==> src/rtl/time_set_ctrl.sv <==
// Button-driven time-setting controller: debounces mode/inc buttons, runs RUN/SET_HOUR/SET_MIN,
// auto-repeats inc and emits load strobes. Optional idle abandon enabled by `define TIME_SET_TIMEOUT_EN.
module time_set_ctrl #(
  parameter int unsigned DEBOUNCE_CYCLES = 500000,
  parameter int unsigned REPEAT_DELAY    = 25000000,
  parameter int unsigned REPEAT_RATE     = 5000000,
  parameter int unsigned TIMEOUT_CYCLES  = 500000000
) (
  input  logic       clk,
  input  logic       reset_n,
  input  logic       btn_mode,
  input  logic       btn_inc,
  input  logic [4:0] cur_hour,
  input  logic [5:0] cur_min,
  output logic [4:0] set_hour,
  output logic [5:0] set_min,
  output logic       load_h,
  output logic       load_m,
  output logic       sec_clr,
  output logic [1:0] mode
);

  localparam int DB_W = $clog2(DEBOUNCE_CYCLES + 1);
  localparam int RP_W = $clog2(REPEAT_DELAY + REPEAT_RATE + 1);

  typedef enum logic [1:0] {
    S_RUN  = 2'd0,
    S_HOUR = 2'd1,
    S_MIN  = 2'd2
  } state_e;

  // Index 0 = mode button, index 1 = inc button; all levels active-high after the synchronizer.
  logic [1:0]      btn_raw;
  logic [1:0]      sync1_q, sync2_q, acc_q, acc_prev_q, press_q;
  logic [DB_W-1:0] db_cnt_q [2];

  assign btn_raw = {btn_inc, btn_mode};

  always_ff @(posedge clk) begin
    if (!reset_n) begin
      sync1_q    <= '0;
      sync2_q    <= '0;
      acc_q      <= '0;
      acc_prev_q <= '0;
      press_q    <= '0;
      for (int i = 0; i < 2; i++) db_cnt_q[i] <= '0;
    end else begin
      sync1_q    <= ~btn_raw;
      sync2_q    <= sync1_q;
      acc_prev_q <= acc_q;
      press_q    <= acc_q & ~acc_prev_q;
      for (int i = 0; i < 2; i++) begin
        if (sync2_q[i] == acc_q[i]) begin
          db_cnt_q[i] <= '0;
        end else if (db_cnt_q[i] == DB_W'(DEBOUNCE_CYCLES - 1)) begin
          acc_q[i]    <= ~acc_q[i];
          db_cnt_q[i] <= '0;
        end else begin
          db_cnt_q[i] <= db_cnt_q[i] + 1'b1;
        end
      end
    end
  end

  // Hold counter restarts at 1 after each press/repeat; the compare target switches from delay to rate.
  logic [RP_W-1:0] hold_cnt_q;
  logic            hold_act_q, rep_phase_q;
  logic            rep_ev;

  assign rep_ev = acc_q[1] & hold_act_q &
                  (hold_cnt_q == (rep_phase_q ? RP_W'(REPEAT_RATE) : RP_W'(REPEAT_DELAY)));

  always_ff @(posedge clk) begin
    if (!reset_n || !acc_q[1]) begin
      hold_cnt_q  <= '0;
      hold_act_q  <= 1'b0;
      rep_phase_q <= 1'b0;
    end else if (press_q[1]) begin
      hold_cnt_q  <= RP_W'(1);
      hold_act_q  <= 1'b1;
      rep_phase_q <= 1'b0;
    end else if (hold_act_q) begin
      if (rep_ev) begin
        hold_cnt_q  <= RP_W'(1);
        rep_phase_q <= 1'b1;
      end else begin
        hold_cnt_q  <= hold_cnt_q + 1'b1;
      end
    end
  end

  logic   mode_ev, inc_ev, timeout_hit;
  state_e state_q;
  logic [4:0] edit_h_q;
  logic [5:0] edit_m_q;
  logic       load_h_q, load_m_q, sec_clr_q;

  assign mode_ev = press_q[0];
  assign inc_ev  = press_q[1] | rep_ev;

`ifdef TIME_SET_TIMEOUT_EN
  localparam int TO_W = $clog2(TIMEOUT_CYCLES + 1);
  logic [TO_W-1:0] idle_q;

  assign timeout_hit = (idle_q == TO_W'(TIMEOUT_CYCLES - 1));

  always_ff @(posedge clk) begin
    if (!reset_n || state_q == S_RUN || mode_ev || inc_ev) idle_q <= '0;
    else if (!timeout_hit) idle_q <= idle_q + 1'b1;
  end
`else
  assign timeout_hit = 1'b0;
`endif

  // Mode events take priority over inc events arriving in the same cycle.
  always_ff @(posedge clk) begin
    if (!reset_n) begin
      state_q   <= S_RUN;
      edit_h_q  <= '0;
      edit_m_q  <= '0;
      load_h_q  <= 1'b0;
      load_m_q  <= 1'b0;
      sec_clr_q <= 1'b0;
    end else begin
      load_h_q  <= 1'b0;
      load_m_q  <= 1'b0;
      sec_clr_q <= 1'b0;
      case (state_q)
        S_RUN: begin
          if (mode_ev) begin
            edit_h_q <= cur_hour;
            edit_m_q <= cur_min;
            state_q  <= S_HOUR;
          end
        end
        S_HOUR: begin
          if (mode_ev) state_q <= S_MIN;
          else if (inc_ev) edit_h_q <= (edit_h_q == 5'd23) ? 5'd0 : edit_h_q + 5'd1;
          else if (timeout_hit) state_q <= S_RUN;
        end
        S_MIN: begin
          if (mode_ev) begin
            state_q   <= S_RUN;
            load_h_q  <= 1'b1;
            load_m_q  <= 1'b1;
            sec_clr_q <= 1'b1;
          end else if (inc_ev) begin
            edit_m_q <= (edit_m_q == 6'd59) ? 6'd0 : edit_m_q + 6'd1;
          end else if (timeout_hit) begin
            state_q <= S_RUN;
          end
        end
        default: state_q <= S_RUN;
      endcase
    end
  end

  assign set_hour = edit_h_q;
  assign set_min  = edit_m_q;
  assign load_h   = load_h_q;
  assign load_m   = load_m_q;
  assign sec_clr  = sec_clr_q;
  assign mode     = state_q;

endmodule
==> config.mk <==
export PLATFORM = ihp-sg13g2
export DESIGN_NAME = time_set_ctrl
export DESIGN_NICKNAME = d
export VERILOG_FILES = /design/src/rtl/time_set_ctrl.sv
export SDC_FILE = /design/constraint.sdc
export NUM_CORES = 1
export LEC_CHECK = 0
export BUFFER_PORTS_ARGS = -buffer_cell sg13g2_buf_2
export CAP_MARGIN = 15
export CORE_MARGIN = 20
export CORE_UTILIZATION = 35
export DETAILED_ROUTE_END_ITERATION = 8
export PLACE_DENSITY = 0.59
export SLEW_MARGIN = 20
export SYNTH_ARGS = -nofsm -noshare
export SYNTH_HDL_FRONTEND = slang
export SYNTH_SLANG_ARGS = --single-unit
==> constraint.sdc <==
create_clock -name clk -period 1.29 [get_ports clk]
set_input_delay 0.0645 -clock clk [delete_from_list [all_inputs] [get_ports clk]]
set_output_delay 0.0645 -clock clk [all_outputs]
set_load 0.005 [all_outputs]
; Word-level counts from Yosys, hierarchy flattened
; Memories as Yosys holds them, arrays and structs flattened.
; Cells that the tools add are included.
[word_totals]
input_bits = 15
output_inout_bits = 16
n_memories = 1
mem_bits_ro = 0
ram_bits = 38
latch_bits = 0
ff_bits = 51
word_cells = 115
[classes]
n_eq_ne = 16
multipliers = 0
shift = 0
bitwise_logic = 16
muxes = 48
n_lt_le_gt_ge = 0
reduce_logical = 15
n_div = 0
add_sub_neg = 5
[mem_list]
columns = name, words, word_bits, rd, rd_ports_with_merged_regs, wr, line_no
row1 = db_cnt_q, 2, 19, 2, 0, 2, 35  ; logic [DB_W-1:0] db_cnt_q [2];
[ops]
columns = op, count
row1 = two-way mux 19 bit, 6
row2 = two-way mux 25 bit, 2
row3 = adder 19 x 1 -> 19 bit (second input constant), 2
row4 = equality test 19 bit (second input constant), 2
row5 = two-way mux 1 bit, 26
row6 = adder 25 x 1 -> 25 bit (second input constant), 1
row7 = equality test 25 bit, 1
row8 = two-way mux 6 bit, 4
row9 = two-way mux 5 bit, 4
row10 = inequality test 2 bit (second input constant), 7
row11 = one-hot mux 6 bit (2 select lines), 1
row12 = one-hot mux 5 bit (2 select lines), 1
row13 = AND reduction 2 bit, 4
row14 = AND reduction 4 bit, 2
row15 = OR 1 bit, 7
row16 = adder 6 x 1 -> 6 bit (second input constant), 1
row17 = equality test 6 bit (second input constant), 1
row18 = two-way mux 2 bit, 3
row19 = one-hot mux 2 bit (3 select lines), 1
row20 = nonzero test 2 bit, 3
row21 = adder 5 x 1 -> 5 bit (second input constant), 1
row22 = equality test 5 bit (second input constant), 1
row23 = inverter 1 bit, 4
row24 = inverter 2 bit, 2
row25 = other kinds (10), 13

; Depth between registers and ports, before layout
; Gate-level depths: netlist of the first run.
; An unclocked memory read counts as a cell.
[depth]
ltp_word = 8
mapped_depth = 9

; Least setup slack after synthesis of the first run
; Ideal clock, no wire load.
[synth_timing]
kind = register -> register
from = register hold_act_q
to = register hold_cnt_q[24]
required_time_ps = 1170
setup_slack_ps = -24
stages_incl_launch_ff = 9
t_arrival_ps = 1195
cell_sequence = dfrbpq_1 -> buf_8 -> and4_1 -> buf_4 -> nand4_1 -> nor4_2 -> nand3_1 -> xor2_1 -> nor2_2
[synth_via]
elab_chain_cells = 3
[synth_lines]
columns = item, line_no
row1 = start: declaration, 67  ; logic hold_act_q, rep_phase_q;
row2 = start signal: assignment, 76  ; hold_act_q <= 1'b0;
row3 = start signal: assignment, 80  ; hold_act_q <= 1'b1;
row4 = AND 1 bit (2 in series), 70  ; assign rep_ev = acc_q[1] & hold_act_q &
row5 = two-way mux 25 bit, 83  ; if (rep_ev) begin
row6 = end signal: assignment, 87  ; hold_cnt_q <= hold_cnt_q + 1'b1;
row7 = end: declaration, 66  ; logic [RP_W-1:0] hold_cnt_q;
; Parallel ways exist; a longest one is shown, timed or not.
; A chain may end at the register's enable or synchronous reset.

==> results of run 1 <==
## how the worst max path moves through the flow
stage / startpoint / depth (start not counted) / to / slack [ns]
floorplan: hold_act_q$_SDFFE_PP0P_ / 8 / hold_cnt_q[24]$_SDFFE_PP0P_ / -0.02
CTS: db_cnt_q[1][9]$_SDFF_PN0_ / 6 / db_cnt_q[1][17]$_SDFF_PN0_ / -0.004
global route: db_cnt_q[1][6]$_SDFF_PN0_ / 7 / db_cnt_q[1][16]$_SDFF_PN0_ / -0.09
global placement: hold_cnt_q[12]$_SDFFE_PP0P_ / 6 / set_min[3]$_SDFFE_PN0P_ / -0.03
finish: db_cnt_q[1][6]$_SDFF_PN0_ / 7 / db_cnt_q[1][17]$_SDFF_PN0_ / -0.02
detailed placement: hold_cnt_q[13]$_SDFFE_PP0P_ / 6 / set_min[5]$_SDFFE_PN0P_ / -0.07
## cell usage after synthesis
cell      instances
nor2_1           90
dfrbpq_1         89
xor2_1           35
nand2_1          31
xnor2_1          27
nand3_1          24
nand4_1          21
inv_1            20
o21ai_1          18
a21oi_1          15
buf_1            14
and2_1           13
nand2b_1         12
nor3_1           12
and4_1            9
buf_2             9
nor4_1            9
nor2b_1           6
or3_1             6
buf_8             5
a221oi_1          4
mux2_1            4
and3_1            3
nor2_2            3
or4_1             3
nor4_2            2
or2_1             2
a21o_1            1
a21oi_2           1
a22oi_1           1
buf_4             1
nand2_2           1
nor2b_2           1
tiehi             1
## registers in the layout, indices dropped and copies added, names as in the netlist
signal	flops
hold_cnt_q	25
mode	2
sec_clr	1
sync2_q	2
acc_prev_q	2
set_min	6
sync1_q	2
set_hour	5
acc_q	2
press_q	2
hold_act_q	1
rep_phase_q	1
db_cnt_q	38
## tightest hold or removal path, cell delays in order
cell	delay, ns
buf_2	0.06
a21oi_1	0.07
or3_1	0.08
o21ai_1	0.04
## cell type report
| cell class | instances | share of cell area [%] |
|---|---|---|
| Sequential cell | 89 | 41.9 |
| Multi-Input combinational cell | 354 | 34.7 |
| Timing Repair Buffer | 104 | 8.71 |
| Clock buffer | 17 | 7.15 |
| Tie cell | 89 | 6.17 |
| Inverter | 20 | 1.04 |
| Clock inverter | 7 | 0.364 |
## layer usage
metal / up-vias / GRT usage, % / routed length (um) / part of all wire [%]
Metal2: 1589 / 12.4 / 7440 / 56
Metal1: 1997 / - / - / -
Metal5: - / 0 / 0 / 0
Metal4: 0 / 0 / 194 / 1.5
Metal3: 40 / 7.96 / 5720 / 43
## logic make-up (layout without fill, tap and decap cells)
group | after synthesis | in the layout | share of synthesized area [%]
multiplexers | 4 | 4 | 0.866
other | 1 | 89 | 0.0866
AO/OA/AOI/OAI | 40 | 40 | 4.72
buffers and inverters | 49 | 148 | 5.07
XOR/XNOR | 62 | 62 | 10.7
AND/OR/NAND/NOR | 248 | 248 | 26.5
flip-flops | 89 | 89 | 52.0
## stage by stage
| stage | utilization (%) | cells | setup TNS, ns | total power [W] |
|---|---|---|---|---|
| after floorplan | - | 581 | -0.0223 | 0.00383 |
| after global placement | 40.3 | 639 | -0.124 | 0.00386 |
| after detailed placement | 40.3 | 639 | -0.790 | 0.00386 |
| after CTS | 44.2 | 672 | -0.00359 | 0.00662 |
| after global routing | 44.8 | 680 | -1.25 | 0.00675 |
| final | 44.8 | 680 | -0.0215 | 0.00656 |
## layout by cell type, fill, tap and decap left out, types with 21 or more instances in the layout
cell type / count
xor2_1: 35
nand4_1: 21
dfrbpq_1: 76
nand2_1: 31
xnor2_1: 27
nand3_1: 24
buf_2: 39
buf_1: 57
inv_1: 27
nor2_1: 88
tiehi: 89
## timing repair
action | CTS | global route
gates resized for setup | 6 | 19
hold buffers | 4 | 2
endpoints found under the hold margin | 6 | 2
pin swaps | 5 | 16
setup buffers | 5 | 7
endpoints found under the setup margin | 27 | 56
## power by group
| group | total (W) | internal (W) | switching [W] |
|---|---|---|---|
| Clock | 0.00272 | 0.00187 | 0.000853 |
| Sequential | 0.00375 | 0.00375 | 0.00000182 |
| Combinational | 0.0000930 | 0.0000347 | 0.0000582 |
==> qor.txt, run 1 <==
Dpl cell area -> 9430 um2
Max-Cap Viols -> 0
Max-slew violations -> 0
Synth area leaders -> dfrbpq_1 52%, nor2_1 7.8%, xor2_1 6.1%, xnor2_1 4.7%, nand4_1 2.7%
Worst Hold Launch -> cur_hour[2]
Area growth, synth to finish -> 25.0%
Clock Tree Root -> buf_8
Fin area -> 10500 um2
Pwr per Cell Area -> 627 nW/um2
Via-to-Cell Ratio -> 5.33
CP max stage cell -> nand4_1
Worst path max stage delay -> 0.20 ns
Static Leakage -> 853 nW
Final hold vios -> 0
Drt initial violations -> 134
WL per Instance -> 19.6 um
Crit path top cell by count -> nand4_1
Synth area leader -> dfrbpq_1
Pins over their fanout limit -> 1
Mapped Cells -> 493
Hold Crit Class -> primary input to register
DIE WIDTH -> 195 um
Hold depth -> 4
Unrepaired setup endpoints after global routing -> yes
Total CTS buffers -> 17
Clock buffer depth -> 2
WHS -> 0.0519 ns
Family with the most delay on the worst path -> simple AND/OR/NAND/NOR gates
Die ar. -> 37900 um2
Vias -> 3626
Worst-Skew Late Latency -> 0.30 ns
Row cnt -> 40
Max VDD drop -> 6.65 mV
Normalized max-slew margin -> 89.3%
Routed WL -> 13400 um
Avg Inst Size Synth -> 17.0 um2
DR DRC count -> 0
Violated checks -> fanout limit, setup timing
Well tap count -> 0
FF+latch area -> 4380 um2
Die height -> 195 um
Post-route minimum period -> 1.31 ns
Critical path capture point type -> register
Final setup viols -> 2
Setup WS pre-CTS -> -0.0690 ns
Final antenna-violating net count -> 0
Top Ports -> 31
Unique masters post-synth -> 34
Pin count of the biggest net entering global routing -> 17
CP required -> 1.46 ns
Reg2reg setup slack -> -0.02 ns
Worst path cell trace -> and4_1, nand4_1, nor4_2, buf_2, nand4_1, xor2_1, nor2_1
Register area share after synthesis -> 52.0%
Least-Margin Pin Slew -> 0.268 ns
Clock Sinks -> 89
N_diodes -> 0
Critical path arrival -> 1.48 ns
Clk pin slew, worst setup/hold paths -> 0.03 ns
Max frequency -> 765 MHz
Reg-to-Reg End -> db_cnt_q[1][17]$_SDFF_PN0_
Area of the multi-input gates -> 3640 um2
Yosys reg bits -> 89
CTS tree -> done
Core area -> 23400 um2
Crit path launch type -> register
GRT overflow -> 0
Layout cell share with drive strength beyond 1 -> 13.1%
Reg2Reg Launch Point -> db_cnt_q[1][6]$_SDFF_PN0_
Worst Reg-to-Reg Cells -> 7
Initial antenna violation count -> 0
Setup ws final -> -0.0169 ns
Final nets -> 690
# fillers -> 1411
Synthesized area -> 8380 um2
Placer Congestion -> 0.513
Initial Util -> 35.9%
Final worst-path cycle share -> 101%
Vias in the first global route -> 3805
Yosys warnings -> 1
Total Routing Usage GR -> 4.96%
First-pass DRT Iterations -> 4
Status -> complete, but fails checks
First-pass GRT wire length -> 22200 um
Post-detail-place hpwl -> 10200 um
Yosys top cell area share -> 52.0%
Critical path class -> register to register
Post-route clock skew -> 0.00965 ns
CP Buf/Inv Count -> 1
PortBufs -> 30
WHS Endpoint -> set_hour[2]$_SDFFE_PN0P_
CP max FO -> 4
# H-tree levels -> 4
Power figures use the tool's default switching activity.
==> run 2, diff against run 1 <==
CORE_ASPECT_RATIO = 0.7   (was not set)
==> qor.txt, run 2 (synthesis gave the netlist of run 1 again) <==
N_diodes -> 0
Worst-Skew Late Latency -> 0.30 ns
Metal3 wire len -> 6680 um
Core area -> 23000 um2
Layout cell share with drive strength beyond 1 -> 14.4%
Non-Filler Instances -> 694
Die height -> 169 um
Critical path class -> register to register
Placed Cells -> 643
CP max FO -> 4
DIE WIDTH -> 225 um
Critical path arrival -> 1.44 ns
Clock buffer depth -> 2
Placer Congestion -> 0.477
Crit path launch type -> register
Setup WS pre-CTS -> -0.0395 ns
Unrepaired setup endpoints after global routing -> yes
Static Leakage -> 820 nW
Routed WL -> 14300 um
Vias in the first global route -> 3840
Routed wire length on Metal4 -> 247 um
Row cnt -> 33
Max frequency -> 790 MHz
Area of the multi-input gates -> 3680 um2
CP required -> 1.46 ns
Final hold vios -> 0
FF+latch area -> 4380 um2
Vias -> 3673
Final nets -> 704
Well tap count -> 0
CTS tree -> done
Max-Cap Viols -> 0
Total CTS buffers -> 17
Violated checks -> fanout limit
Initial antenna violation count -> 0
Drt initial violations -> 126
Critical path capture point type -> register
Status -> complete, but fails checks
Via-to-Cell Ratio -> 5.29
CP max stage cell -> dfrbpq_2
Max VDD drop -> 8.67 mV
Final TNS setup -> 0 ns
Leading cell type in the layout, fill and taps excluded -> tiehi
DR DRC count -> 0
Worst path cell trace -> and4_2, nand4_1, buf_4, nor4_2, nand3_1, xor2_1, nor2_2
Least-Margin Pin Slew -> 0.267 ns
Total Routing Usage GR -> 5.15%
Top Ports -> 31
WL per Instance -> 20.6 um
Initial Util -> 36.4%
Post-detail-place hpwl -> 11000 um
PortBufs -> 30
First-pass DRT Iterations -> 4
Pwr per Cell Area -> 618 nW/um2
Worst path max stage delay -> 0.20 ns
Post-route minimum period -> 1.27 ns
Pin count of the biggest net entering global routing -> 17
Final antenna-violating net count -> 0
GRT overflow -> 0
Final worst-path cycle share -> 98.1%
Area growth, synth to finish -> 27.0%
First-pass GRT wire length -> 23000 um
Commonest cells after routing, fill and taps aside -> 89 x tiehi, 82 x nor2_1, 77 x dfrbpq_1
Normalized max-slew margin -> 89.3%
Die ar. -> 38100 um2
Clock Sinks -> 89
# H-tree levels -> 4
Most flop-heavy register -> db_cnt_q
Post-route clock skew -> 0.00688 ns
Hold Crit Class -> primary input to register
Number of flip-flops in the largest register -> 38
Clk pin slew, worst setup/hold paths -> 0.03 ns
Final setup viols -> 0
Metal2 WL -> 7340 um
Max-slew violations -> 0
# fillers -> 1365
Clock Tree Root -> buf_8
Finished Core Util -> 46.3%
Setup ws final -> 0.0241 ns
Pins over their fanout limit -> 1
[run 2: final cells by class]
type,instances,area share (%)
Sequential cell,89,41.2
Multi-Input combinational cell,354,34.6
Timing Repair Buffer,118,9.72
Clock buffer,17,7.04
Tie cell,89,6.07
Inverter,20,1.02
Clock inverter,7,0.358
[run 2: repair_timing]
item | CTS | global route
resized for setup | 2 | 38
hold buffers | 5 | 0
hold endpoints to repair | 5 | 0
pin swaps | 8 | 29
setup endpoints to repair | 22 | 58
setup buffers | 7 | 16
[run 2: final timing paths]
| path | startpoint | endpoint | slack (ns) | cells past startpoint |
|---|---|---|---|---|
| hold / removal | cur_hour[3] | set_hour[3]$_SDFFE_PN0P_ | 0.02 | 3 |
| hold reg to reg | acc_prev_q[0]$_SDFF_PN0_ | press_q[0]$_SDFF_PN0_ | 0.23 | 1 |
| setup reg to reg | hold_cnt_q[1]$_SDFFE_PP0P_ | hold_cnt_q[24]$_SDFFE_PP0P_ | 0.02 | 7 |
| setup / recovery | hold_cnt_q[1]$_SDFFE_PP0P_ | hold_cnt_q[24]$_SDFFE_PP0P_ | 0.02 | 7 |
[run 2: metal layers]
| metal | global-route usage [%] | part of all wire [%] | vias up |
|---|---|---|---|
| Metal5 | 0 | 0 | - |
| Metal4 | 0.0350 | 1.7 | 0 |
| Metal3 | 8.90 | 47 | 58 |
| Metal2 | 12.0 | 51 | 1590 |
| Metal1 | - | - | 2025 |
[run 2: critical path: cells and delay by family, from the launching register on]
family / cells / cell delay (ns)
buffers and inverters: 1 / 0.11
and+or+nand+nor: 5 / 0.71
DFF: 1 / 0.20
xor gates and xnor gates: 1 / 0.14
[run 2: per-stage QoR]
stage / power (W) / cell area [um2] / hold slack (ns)
finish: 0.00658 / 10600 / 0.0207
global route: 0.00675 / 10600 / 0.0171
CTS: 0.00663 / 10400 / 0.00312
detailed placement: 0.00386 / 9450 / 0.196
global placement: 0.00386 / 9450 / 0.197
floorplan: 0.00383 / 9020 / 0.120
[run 2: report_power, final]
group / switching [W] / internal (W) / total (W)
registers: 0.00000169 / 0.00374 / 0.00375
logic: 0.0000613 / 0.0000353 / 0.0000966
clock network: 0.000864 / 0.00187 / 0.00273
==> run 3, diff against run 2 <==
CORE_UTILIZATION = 54   (was 35)
PLACE_DENSITY = 0.83   (was 0.59)
==> qor.txt, run 3 (synthesis gave the netlist of run 1 again) <==
Final worst-path cycle share -> 104%
Critical path class -> register to register
CTS tree -> done
Top Ports -> 31
Pwr per Cell Area -> 621 nW/um2
Metal3 wire len -> 6520 um
# H-tree levels -> 4
Setup ws final -> -0.0478 ns
Final setup viols -> 9
Normalized max-slew margin -> 88.9%
Worst path cell trace -> nand4_1, or4_1, o21ai_1, buf_2, nand3_1, a22oi_1, o21ai_1
Area growth, synth to finish -> 25.9%
Final nets -> 691
Hold depth -> 3
Well tap count -> 0
Max-Cap Viols -> 0
Total Routing Usage GR -> 7.18%
Routed wire length on Metal4 -> 421 um
Post-route clock skew -> 0.00419 ns
Initial antenna violation count -> 0
Vias in the first global route -> 3809
N_diodes -> 0
Drt initial violations -> 173
GRT overflow -> 0
Crit path launch type -> register
Clk pin slew, worst setup/hold paths -> 0.03 ns
Final hold vios -> 0
Worst-Skew Late Latency -> 0.29 ns
Number of flip-flops in the largest register -> 38
WL per Instance -> 21.8 um
Non-Filler Instances -> 681
Clock Sinks -> 89
CP max FO -> 5
Vias -> 3789
Violated checks -> fanout limit, setup timing
Worst Reg-to-Reg Cells -> 7
Post-route minimum period -> 1.34 ns
Worst path max stage delay -> 0.23 ns
PortBufs -> 30
Die height -> 144 um
Static Leakage -> 318 nW
Least-Margin Pin Slew -> 0.279 ns
Finished Core Util -> 72.4%
Metal2 WL -> 7840 um
Routed WL -> 14800 um
Post-detail-place hpwl -> 11000 um
Total CTS buffers -> 17
Unrepaired setup endpoints after global routing -> yes
CP max stage cell -> or4_1
Hold Crit Class -> primary input to register
DR DRC count -> 0
Final antenna-violating net count -> 0
First-pass GRT wire length -> 23000 um
Placed Cells -> 640
Crit path top cell by count -> o21ai_1
Leading cell type in the layout, fill and taps excluded -> tiehi
Placer Congestion -> 0.505
Clock Tree Root -> buf_8
Die ar. -> 27200 um2
Commonest cells after routing, fill and taps aside -> 89 x tiehi, 80 x dfrbpq_1, 76 x nor2_1
Pins over their fanout limit -> 1
Critical path arrival -> 1.51 ns
Initial Util -> 57.5%
Row cnt -> 26
Final TNS setup -> -0.241 ns
DIE WIDTH -> 189 um
Pin count of the biggest net entering global routing -> 17
Critical path capture point type -> register
Max VDD drop -> 20.4 mV
Most flop-heavy register -> db_cnt_q
Layout cell share with drive strength beyond 1 -> 15.7%
Core area -> 14600 um2
Status -> complete, but fails checks
Max frequency -> 748 MHz
# fillers -> 629
Via-to-Cell Ratio -> 5.56
First-pass DRT Iterations -> 4
Clock buffer depth -> 2
Max-slew violations -> 0
CP required -> 1.46 ns
-- run 3: cell types whose count changed in the layout (fill, tap and decap cells not counted), moves of 2 or more --
cell           before  now
and2_1             11   13
and2_2              2    0
buf_1              70   55
buf_2              38   42
dfrbpq_1           77   80
dfrbpq_2           12    9
dlygate4sd3_1       5    3
nor2_1             82   76
nor2_2             11   17
-- run 3: critical path: cells and delay by family, from the launching register on --
kind | cells | cell delay, ns
AND/OR/NAND/NOR | 3 | 0.60
buffers and inverters | 1 | 0.13
AO/OA/AOI/OAI | 3 | 0.30
flip-flops | 1 | 0.20
-- run 3: worst paths after layout --
path                                     from                  endpoint  slack [ns]
setup / recovery  hold_cnt_q[13]$_SDFFE_PP0P_  set_hour[2]$_SDFFE_PN0P_       -0.05
hold / removal                    cur_hour[4]  set_hour[4]$_SDFFE_PN0P_        0.02
setup reg to reg  hold_cnt_q[13]$_SDFFE_PP0P_  set_hour[2]$_SDFFE_PN0P_       -0.05
hold reg to reg      acc_prev_q[0]$_SDFF_PN0_     press_q[0]$_SDFF_PN0_        0.24
-- run 3: per-layer routing --
metal,vias up,track usage [%],part of all wire [%]
Metal1,2009,-,-
Metal2,1689,17.1,53
Metal3,89,12.2,44
Metal4,2,0,2.8
Metal5,-,0,0.20
-- run 3: what timing repair did --
item / in CTS / in global routing
hold buffers: 3 / 0
endpoints found under the hold margin: 3 / 0
gates resized for setup: 4 / 43
pin swaps: 0 / 35
endpoints found under the setup margin: 50 / 59
setup buffers: 0 / 14
-- run 3: per-stage QoR --
step	setup slack [ns]	hold slack, ns	cell area [um2]	power (W)
final	-0.0478	0.0225	10600	0.00655
after global routing	-0.0979	0.000104	10600	0.00671
after CTS	0.00713	0.00110	10300	0.00658
after detailed placement	-0.0583	0.194	9410	0.00386
after global placement	0.0386	0.189	9410	0.00385
after floorplan	-0.0223	0.120	9020	0.00383
-- run 3: power by group --
part | switching, W | internal (W) | total [W]
Clock | 0.000844 | 0.00187 | 0.00271
Sequential | 0.00000202 | 0.00374 | 0.00375
Combinational | 0.0000626 | 0.0000301 | 0.0000927
Total | 0.000908 | 0.00564 | 0.00655
-- run 3: cell type report --
cell class                      count  area, um2  share of cell area (%)
Clock buffer                       17        749                    7.10
Tie cell                           89        646                    6.12
Clock inverter                      7       38.1                   0.361
Sequential cell                    89       4380                    41.5
Inverter                           20        109                    1.03
Timing Repair Buffer              105        929                    8.80
Multi-Input combinational cell    354       3710                    35.1
